==> src/rtl/goldschmidt_seq.sv <==
// Control sequencer for the Goldschmidt mantissa divider: holds one operand pair,
// steps the datapath through LOAD / ITER / CAPTURE, and presents the quotient.
module goldschmidt_seq #(
    parameter int WIDTH   = 30,
    parameter int ITERS   = 4,
    parameter int MUL_LAT = 1
) (
    input  logic             clk,
    input  logic             reset,
    input  logic             in_valid,
    output logic             in_ready,
    input  logic [WIDTH-1:0] in_num,
    input  logic [WIDTH-1:0] in_den,
    input  logic             flush,
    output logic [WIDTH-1:0] dp_num,
    output logic [WIDTH-1:0] dp_den,
    output logic             dp_load,
    output logic             dp_mode,
    output logic             dp_stage,
    output logic             dp_rem,
    input  logic [WIDTH-1:0] dp_quotient,
    output logic             out_valid,
    input  logic             out_ready,
    output logic [WIDTH-1:0] out_quotient,
    output logic             out_dz,
    output logic             busy
);

    localparam int IW = (ITERS > 1) ? $clog2(ITERS) : 1;
    localparam int LW = (MUL_LAT > 1) ? $clog2(MUL_LAT) : 1;

    typedef enum logic [2:0] {IDLE, LOAD, ITER, CAPTURE, DONE} state_t;

    state_t        state;
    logic [IW-1:0] iter;
    logic          phase;
    logic [LW-1:0] lat;

    logic accept;
    logic last_lat;
    logic last_iter;

    assign accept    = in_valid & in_ready;
    assign last_lat  = (lat == LW'(MUL_LAT - 1));
    assign last_iter = (iter == IW'(ITERS - 1));

    always_ff @(posedge clk or negedge reset) begin
        if (!reset) begin
            state        <= IDLE;
            iter         <= '0;
            phase        <= 1'b0;
            lat          <= '0;
            dp_num       <= '0;
            dp_den       <= '0;
            out_quotient <= '0;
            out_dz       <= 1'b0;
        end else if (flush) begin
            state <= IDLE;
        end else begin
            // Accepts only happen in IDLE or in DONE alongside the output handshake.
            if (accept) begin
                dp_num <= in_num;
                dp_den <= in_den;
                if (in_den == '0) begin
                    state        <= DONE;
                    out_dz       <= 1'b1;
                    out_quotient <= '1;
                end else begin
                    state <= LOAD;
                end
            end
            case (state)
                LOAD: begin
                    state <= ITER;
                    iter  <= '0;
                    phase <= 1'b0;
                    lat   <= '0;
                end
                ITER: begin
                    if (last_lat) begin
                        lat   <= '0;
                        phase <= ~phase;
                        if (phase) begin
                            if (last_iter) state <= CAPTURE;
                            else           iter  <= iter + 1'b1;
                        end
                    end else begin
                        lat <= lat + 1'b1;
                    end
                end
                CAPTURE: begin
                    out_quotient <= dp_quotient;
                    out_dz       <= 1'b0;
                    state        <= DONE;
                end
                DONE: begin
                    if (out_ready && !in_valid) state <= IDLE;
                end
                default: ;
            endcase
        end
    end

    // Control outputs decode directly from the registered state and counters.
    always_comb begin
        in_ready  = (state == IDLE) || ((state == DONE) && out_ready);
        dp_load   = (state == LOAD);
        dp_mode   = (state == ITER);
        dp_stage  = (state == ITER) && phase;
        dp_rem    = (state == ITER) && last_iter;
        out_valid = (state == DONE);
        busy      = (state != IDLE);
    end

endmodule

==> config.mk <==
export PLATFORM = asap7
export DESIGN_NAME = goldschmidt_seq
export DESIGN_NICKNAME = d
export VERILOG_FILES = /design/src/rtl/goldschmidt_seq.sv
export SDC_FILE = /design/constraint.sdc
export NUM_CORES = 1
export LEC_CHECK = 0
export BUFFER_PORTS_ARGS = -buffer_cell BUFx2_ASAP7_75t_R
export CORE_ASPECT_RATIO = 0.7
export CORE_MARGIN = 1.5
export CORE_UTILIZATION = 45
export CORNER = BC
export DETAILED_ROUTE_END_ITERATION = 16
export PLACE_DENSITY_LB_ADDON = 0.25
export SLEW_MARGIN = 30
export SYNTH_ARGS = -nofsm -noshare
export SYNTH_HDL_FRONTEND = slang
export SYNTH_SLANG_ARGS = --single-unit
==> constraint.sdc <==
# times in ps, capacitances in fF
create_clock -name clk -period 464 [get_ports clk]
set_clock_uncertainty 5 [all_clocks]
set_input_delay 0 -clock clk [delete_from_list [all_inputs] [get_ports clk]]
set_output_delay 0 -clock clk [all_outputs]
set_load 2 [all_outputs]
==> results of run 1 <==
[area by class of cell]
type | count | area share
timing repair buffer | 548 | 0.349
sequential | 97 | 0.313
multi-input combinational | 256 | 0.220
inverter | 132 | 0.0491
tie | 97 | 0.0361
tap | 78 | 0.0194
clock buffer | 11 | 0.0108
clock inverter | 4 | 0.00285
[registers in the layout (all words and copies together), names as in the netlist]
register      cells
state             3
phase             1
out_quotient     30
out_dz            1
iter              2
dp_den           30
dp_num           30
[through the flow]
stage | utilization | hold slack [ps]
after detailed placement | 0.558 | 11.2
after CTS | 0.648 | -41.6
after global routing | 0.735 | 0.572
final | 0.735 | 1.75
after global placement | 0.558 | 10.9
after floorplan | - | -21.9
[metal layers]
metal,global-route usage,part of all wire,up-vias,wire length [um]
M1,-,-,2756,-
M2,0.178,0.31,3819,676
M3,0.186,0.53,459,1130
M4,0.0347,0.093,147,200
M5,0.0395,0.066,0,141
M6,0,0,0,0
M7,0,0,-,0
[cell families (layout without fill, tap and decap cells)]
kind of cell | count (synthesis) | after routing | synth area share
buf+inv | 162 | 695 | 0.141
flops | 97 | 97 | 0.504
simple gates | 120 | 120 | 0.150
other cells | 1 | 97 | 0.000599
compound gates | 136 | 136 | 0.205
[power by group through the flow]
stage / clock network [W] / logic (W) / registers (W)
final: 0.000180 / 0.000476 / 0.000394
after global routing: 0.000190 / 0.000498 / 0.000397
after CTS: 0.000182 / 0.000430 / 0.000392
after detailed placement: 0 / 0.000350 / 0.000399
after global placement: 0 / 0.000346 / 0.000398
after floorplan: 0 / 0.000250 / 0.000390
[cell usage after synthesis (all sizes together)]
library cell	n	share of area
TIEHI	1	0.00060
AOI22	1	0.0020
OA21	2	0.0028
OR5	5	0.0080
AND3	6	0.0088
NOR2	61	0.073
AOI211	1	0.0024
OR3	4	0.0048
OA211	1	0.0016
AND5	2	0.0032
AOI21	32	0.051
AO21	69	0.091
AND2	31	0.037
DFFASRHQN	97	0.50
AO22	30	0.054
BUF	30	0.062
NAND2	3	0.0036
INV	132	0.079
AND4	2	0.0028
OR4	6	0.0084
[final timing paths]
check | startpoint | slack [ps] | endpoint
worst min-delay path | in_valid | 2 | state[0]
worst max-delay path | state[0] | 167 | dp_num[26]
max in group asynchronous | reset | 372 | dp_num[14]
min in group asynchronous | reset | 11 | dp_num[18]
worst min register to register | out_dz | 38 | out_dz
worst max register to register | state[0] | 167 | dp_num[26]
[placed cells by master, fill, tap and decap left out]
master,n
OA21x2,2
BUFx3,2
BUFx16f,4
AO21x2,40
BUFx2,542
AND5x1,2
AO21x1,29
DFFASRHQNx1,97
INVx3,2
AOI211x1,1
AND3x4,1
BUFx8,2
OR3x1,4
NAND2x1,3
TIEHIx1,97
OA211x2,1
NOR2x1,61
BUFx4,9
AND4x1,2
AOI22x1,1
AOI21x1,32
INVx1,132
AND3x1,5
AND2x2,31
INVx5,1
OR4x1,6
INVx4,1
AO22x1,30
OR5x1,5
[worst max-delay path: cells and delay by family, from the launching register on]
kind / cells / cell delay [ps]
buffers and inverters: 3 / 69
flip-flops: 1 / 62
AO/OA/AOI/OAI: 2 / 61
AND/OR/NAND/NOR: 2 / 58
[timing repair]
| action | 4_1_cts | 5_1_grt |
|---|---|---|
| gates resized for setup | 0 | 0 |
| hold buffers | 177 | 173 |
| hold endpoints to repair | 155 | 133 |
==> results.md, run 1 <==
* Status: completed
* Slew HR at 0.493
* Sw frac at 0.353
* Setup TNS at 0 ps
* Gp weighted congestion at 0.556
* FP Rows at 39
* Longest Clk Path Bufs at 2
* Seq/Total Area, Yosys at 0.504
* Clk root buf: BUFx4
* Largest net degree at the start of global routing at 121
* Footprint of the multi-input gates at approximately 26 um^2
* Worst R2R Path Depth at 7
* Internal power at roughly 0.00068 W
* Actual slew at the worst max-slew pin at 162 ps
* Netlist cell types at 25
* Power Total at 0.00105 W
* Boundary Pins at around 190
* Max Clk Rate at ~3.4 GHz
* Layout cell share with drive strength beyond 1 at 0.557
* Post-CTS setup repair buffer count at 0
* Pre-antenna DRT Iters at 4
* Critical Path, Cell by Cell: OA211x2 > AND3x4 > BUFx16f > BUFx16f > NOR2x1 > AO21x2 > BUFx2
* Chip height at around 14 um
* Chip Width at around 18 um
* Fin crit period at between 200 and 300 ps
* First DRT Iteration DRCs at around 130
* Grt total ovfl at 0
* P_leak at between 50 and 60 nW
* ANT nets after route at 0
* CP Launch Type: flop
* TritonCTS Buffers at 9
* Most common cell type on the critical path: BUFx16f
* DR WL/cell at around 1.8 um
* Final nets at approximately 1200
* Wirelength, routed at roughly 2.2 mm
* Non-filler cells, final at around 1200
* Max-slew violations at 0
* Clk Latency, worst-skew pair at slightly below 50 ps
* Critical path type: flop to flop
* H-tree depth at 3
* RSZ-0062 raised after global routing: no
* First-pass GRT wire length at about 2.9 mm
* Remaining routing DRC violations at 0
* Crit path capture type: flop
* Via-to-Cell Ratio at 5.87
* Sequential Power Share at 0.375
* Initial core utilization at 0.457
* Arr. time, crit path at 330 ps
* Maximum VDD drop at ~0.0043 V
* Core footprint at around 160 um^2
* Post-Syn Area per Cell at 0.141 um^2
* Max Cap Viol at 0
* Final period util at 0.641
* # diodes at 0
* Pre-CTS setup slack at roughly 200 ps
* Clock-pin slew on the worst setup and hold paths at approximately 21 ps
* Critical Path Fanout Max at 49
* PnR worst setup slack at 167 ps
* FILL cells at about 730
* Fin. Hold Viols at 0
* Dpl cells at about 850
* CP max stage cell: DFFASRHQNx1
* Cell area power density at 8940 nW/um^2
* Syn-to-layout area delta at 61.0%
* Gr usage total at 0.0893
* Area post-placement at roughly 89 um^2
* Clock power frac at 0.172
* Syn Inst Count at 516
* Synth Register Bits at between 90 and 100
* Yosys warnings at 1
* Net switching power at around 0.00037 W
* Gate power share at 0.453
* Worst EP required at just under 500 ps
* Number of global-route vias before repair at 6228
* Post-synthesis instance area at between 70 and 80 um^2
* Sink Count at between 90 and 100
* Final instance area at roughly 120 um^2
* Register area at 36.8 um^2
* Final setup fails at 0
* Hold Path Class: primary input to flop
* Post-DP HPWL at 1.26 mm
* CP max stage delay at around 62 ps
* Number of port buffers at approximately 190
* Worst hold path cell count at 5
* Via count at 7181
* Die area at around 250 um^2
* TritonCTS clock tree: built
No activity file was read; power rests on OpenSTA's default activity.
==> inputs of run 2 (changes only) <==
- clock period: 464 -> 260 ps (I/O delays scaled with it)
==> run 2 against run 1 <==
Net effect:
- core utilization increased by 0.23 points
- critical path depth down 1
- flip-flop and latch count did not move
- via count fell by 1.3%
- highest routed layer unchanged
==> results.md, run 2 (same netlist as run 1, synthesis figures left out) <==
* Status: completed
* Clk Latency, worst-skew pair at 49 ps
* Gr usage total at 0.0914
* Biggest regs: dp_den x30, dp_num x30, out_quotient x30
* DR WL/cell at around 1.7 um
* Post-DP HPWL at roughly 1.3 mm
* Max-slew violations at 0
* TritonCTS clock tree: built
* Wirelength, routed at 2.11 mm
* Boundary Pins at a little under 200
* Worst EP required at just under 300 ps
* Arr. time, crit path at around 280 ps
* ANT nets after route at 0
* Die area at around 250 um^2
* Number of global-route vias before repair at 6372
* Most frequent cells in the layout: BUFx2 (538), INVx1 (132), DFFASRHQNx1 (97), TIEHIx1 (97), NOR2x1 (61)
* Chip Width at about 18 um
* TritonCTS Buffers at 9
* Layout cell share with drive strength beyond 1 at 0.558
* Gp weighted congestion at 0.558
* Slew HR at 0.659
* PnR worst setup slack at approximately 13 ps
* Pre-CTS setup slack at about 46 ps
* Startpoint of the worst register-to-register path: state[2]
* Hold Path Class: primary input to asynchronous set/reset pin
* CP Launch Type: flop
* Clock-pin slew on the worst setup and hold paths at roughly 21 ps
* Post-CTS setup repair buffer count at 0
* Final setup fails at 0
* Critical R2R Capture: dp_num[20]
* M3 Routed Length at ~1.1 mm
* Fin crit period at ~250 ps
* RSZ-0062 raised after global routing: no
* Number of port buffers at between 150 and 200
* Core footprint at 160 um^2
* Pre-antenna DRT Iters at 4
* Reg2reg setup slack at between 10 and 15 ps
* Worst R2R Path Depth at 6
* H-tree depth at 3
* Longest Clk Path Bufs at 2
* # diodes at 0
* Largest net degree at the start of global routing at 46
* Actual slew at the worst max-slew pin at 109 ps
* Maximum VDD drop at a little under 0.008 V
* P_leak at approximately 56 nW
* Remaining routing DRC violations at 0
* FILL cells at 746
* Cell area power density at approximately 16000 nW/um^2
* FP Rows at 39
* Crit path capture type: flop
* Critical Path Fanout Max at 45
* Setup TNS at 0 ps
* Syn-to-layout area delta at 61.5%
* Fin. Hold Viols at 0
* Critical path type: flop to flop
* Final nets at 1238
* Final period util at 0.951
* Via count at between 7000 and 8000
* Max Clk Rate at roughly 4.0 GHz
* Sink Count at 97
* M4 WL at 231 um
* Max Cap Viol at 0
* Most common cell after layout, fill and taps aside: BUFx2
* First DRT Iteration DRCs at 99
* Via-to-Cell Ratio at a little under 6
* Clk root buf: BUFx4
* First-pass GRT wire length at between 2 and 3 mm
* Grt total ovfl at 0
* Initial core utilization at 0.457
* M2 wire length at 650 um
* Chip height at about 14 um
==> run 2: changes by cell type in the layout (fill, tap and decap cells not counted) <==
cell          change
BUFx12            +2
BUFx16f           -4
BUFx2             -4
BUFx24            +1
BUFx3             +6
BUFx6f            +3
BUFx8             -1
CKINVDCx5p33      +1
INVx3             -1
==> run 2: how the worst max path moves through the flow <==
stage	to	cells past startpoint	startpoint
detailed placement	dp_num[27]	5	state[2]
global route	dp_num[27]	6	state[2]
finish	dp_num[20]	6	state[2]
global placement	dp_num[11]	5	state[2]
CTS	dp_num[28]	6	state[2]
floorplan	dp_den[20]	8	state[0]
==> run 2: repair_timing <==
action | CTS | global route
gates resized for setup | 0 | 0
endpoints found under the setup margin | 0 | 0
endpoints found under the hold margin | 125 | 97
hold buffers | 178 | 168
==> run 2: report_power, final <==
group          switching [W]  total (W)  internal [W]
registers          0.0000987   0.000698      0.000599
logic               0.000366   0.000849      0.000483
clock network       0.000200   0.000363      0.000163
total               0.000665    0.00191       0.00125
==> run 2: metal layers <==
layer,global-route usage,up-vias,share of wire
M1,-,2761,-
M2,0.176,3687,0.31
M3,0.195,492,0.52
M4,0.0447,149,0.11
M5,0.0302,0,0.059
M6,0,0,0
M7,0,-,0
==> run 2: worst max-delay path: stages (launching register included) <==
cell and delay (ps):
DFFASRHQNx1 62, OA211x2 35, AND3x4 37, BUFx24 30, NOR2x1 14, AO21x2 15
BUFx2 13
==> run 2: final cells by class <==
cell class / instances / area, um^2 / share of cell area
Timing Repair Buffer: 550 / 40.8 / 0.346
Sequential cell: 97 / 36.8 / 0.312
Inverter: 132 / 5.77 / 0.0490
Tap cell: 78 / 2.27 / 0.0193
Clock inverter: 4 / 0.583 / 0.00495
Clock buffer: 12 / 1.56 / 0.0132
Tie cell: 97 / 4.24 / 0.0360
Multi-Input combinational cell: 256 / 25.9 / 0.219
==> run 2: metrics by stage <==
step	instances	util	cell area, um^2	hold slack [ps]	power (W)
finish	1226	0.738	118	0.146	0.00191
global route	1226	0.738	118	-0.409	0.00197
CTS	1058	0.661	106	-41.4	0.00184
detailed placement	864	0.566	90.5	10.9	0.00134
global placement	864	0.566	90.5	10.8	0.00134
floorplan	612	-	77.2	-21.9	0.00114
==> inputs of run 3 (changes only) <==
- CELL_PAD_IN_SITES_DETAIL_PLACEMENT: default -> 0
- CELL_PAD_IN_SITES_GLOBAL_PLACEMENT: default -> 1
- CORE_UTILIZATION: 45 -> 36
- PLACE_DENSITY_LB_ADDON: 0.25 -> 0.1
- REMOVE_ABC_BUFFERS: default -> 1
==> run 3 against run 2 <==
Net effect:
- register-to-register slack better by 12 ps
- cell count increased by 0.98%
- clock power down 16%
- critical path type unchanged
==> results.md, run 3 (same netlist as run 1, synthesis figures left out) <==
* Clk Latency, worst-skew pair at just under 50 ps
* Via count at about 7000
* # diodes at 0
* Critical path type: flop to flop
* Chip Width at around 20 um
* Clock-pin slew on the worst setup and hold paths at between 20 and 25 ps
* Cell area power density at roughly 16000 nW/um^2
* Remaining routing DRC violations at 0
* Pre-CTS setup slack at 45.1 ps
* Slew HR at 0.718
* Hold Path Class: primary input to flop
* First DRT Iteration DRCs at about 130
* M2 wire length at around 750 um
* Wirelength, routed at between 2 and 2.5 mm
* Reg2reg setup slack at 25 ps
* M3 Routed Length at between 1 and 1.5 mm
* Longest Clk Path Bufs at 2
* RSZ-0062 raised after global routing: no
* Register area at 36.8 um^2
* M4 WL at between 150 and 200 um
* Worst EP required at roughly 300 ps
* Syn-to-layout area delta at 61.4%
* Actual slew at the worst max-slew pin at approximately 90 ps
* Boundary Pins at a little under 200
* Number of global-route vias before repair at roughly 6200
* FP Rows at 43
* FILL cells at 1141
* Arr. time, crit path at roughly 270 ps
* First-pass GRT wire length at slightly above 3 mm
* Most common cell after layout, fill and taps aside: BUFx2
* Gp weighted congestion at between 0.5 and 0.6
* Gr usage total at 0.0789
* Post-CTS setup repair buffer count at 0
* H-tree depth at 3
* Clk root buf: BUFx4
* Largest net degree at the start of global routing at 45
* Via-to-Cell Ratio at approximately 5.7
* Max Clk Rate at approximately 4.3 GHz
* Critical Path, Cell by Cell: OA211x2 > AND3x4 > BUFx6f > NOR2x1 > AO21x2 > BUFx2
* Worst R2R Path Depth at 6
* Max Cap Viol at 0
* Most frequent cells in the layout: BUFx2 (543), INVx1 (132), DFFASRHQNx1 (97), TIEHIx1 (97), NOR2x1 (61)
* Fin crit period at between 200 and 250 ps
* Chip height at roughly 15 um
* CP Launch Type: flop
* Max-slew violations at 0
* Grt total ovfl at 0
* Footprint of the multi-input gates at approximately 26 um^2
* Number of port buffers at between 150 and 200
* Layout Utilization at 0.598
* Dpl cells at ~870
* Worst hold path cell count at 7
* TritonCTS clock tree: built
* Fin. Hold Viols at 0
* Final period util at 0.903
* Setup TNS at 0 ps
* Final nets at between 1000 and 1500
* Status: completed
* ANT nets after route at 0
* DR WL/cell at 1.68 um
* Initial core utilization at 0.371
* PnR worst setup slack at around 25 ps
* Final setup fails at 0
* Core footprint at approximately 200 um^2
* Critical Path Fanout Max at 44
* Biggest regs: dp_den x30, dp_num x30, out_quotient x30
* CP max stage delay at 63 ps
* Non-filler cells, final at approximately 1200
* Pre-antenna DRT Iters at 2
* Crit path capture type: flop
* Power Total at 0.00184 W
* TritonCTS Buffers at 9
* Die area at 299 um^2
* Post-DP HPWL at approximately 1.4 mm
* Layout cell share with drive strength beyond 1 at 0.560
* CP max stage cell: DFFASRHQNx1
* Sink Count at 97
* P_leak at 55.7 nW
* Maximum VDD drop at between 0.007 and 0.008 V
run 3: critical path: cells and delay by family, from the launching register on:
| family | cells | cell delay, ps |
|---|---|---|
| buf+inv | 2 | 44 |
| simple gates | 2 | 47 |
| compound gates | 2 | 50 |
| flops | 1 | 63 |
run 3: final timing paths:
check                                 from          endpoint
min in group asynchronous            reset  out_quotient[18]
max reg2reg                       state[2]        dp_den[28]
max in group asynchronous            reset  out_quotient[23]
min                        dp_quotient[24]  out_quotient[24]
min reg2reg                         out_dz            out_dz
max                               state[2]        dp_den[28]
run 3: timing repair:
item                                   in CTS  in global routing
endpoints found under the hold margin     126                 96
hold buffers                              179                172
resized for setup                           0                  0
run 3: power by group:
part / switching, W / internal (W) / leakage [nW]
sequential: 0.0000963 / 0.000599 / 10.6
clock: 0.000205 / 0.0000991 / 1.07
combinational: 0.000359 / 0.000482 / 44.0
run 3: layer usage:
layer  global-route usage  share of wire
M2                  0.168           0.36
M3                  0.156           0.50
M4                 0.0316          0.085
M5                 0.0314          0.056
M6                      0              0
M7                      0              0
run 3: cell type report:
type / instances / share of cell area
Timing Repair Buffer: 555 / 0.348
Sequential cell: 97 / 0.312
Multi-Input combinational cell: 256 / 0.220
Inverter: 132 / 0.0490
Tie cell: 97 / 0.0360
Tap cell: 86 / 0.0213
Clock buffer: 9 / 0.00780
Clock inverter: 6 / 0.00619
run 3: through the flow:
stage	hold WS (ps)	instance area, um^2
CTS	-42.2	105
floorplan	-21.9	72.7
finish	1.68	118
detailed placement	7.55	90.6
global route	-0.100	118
global placement	7.30	90.6
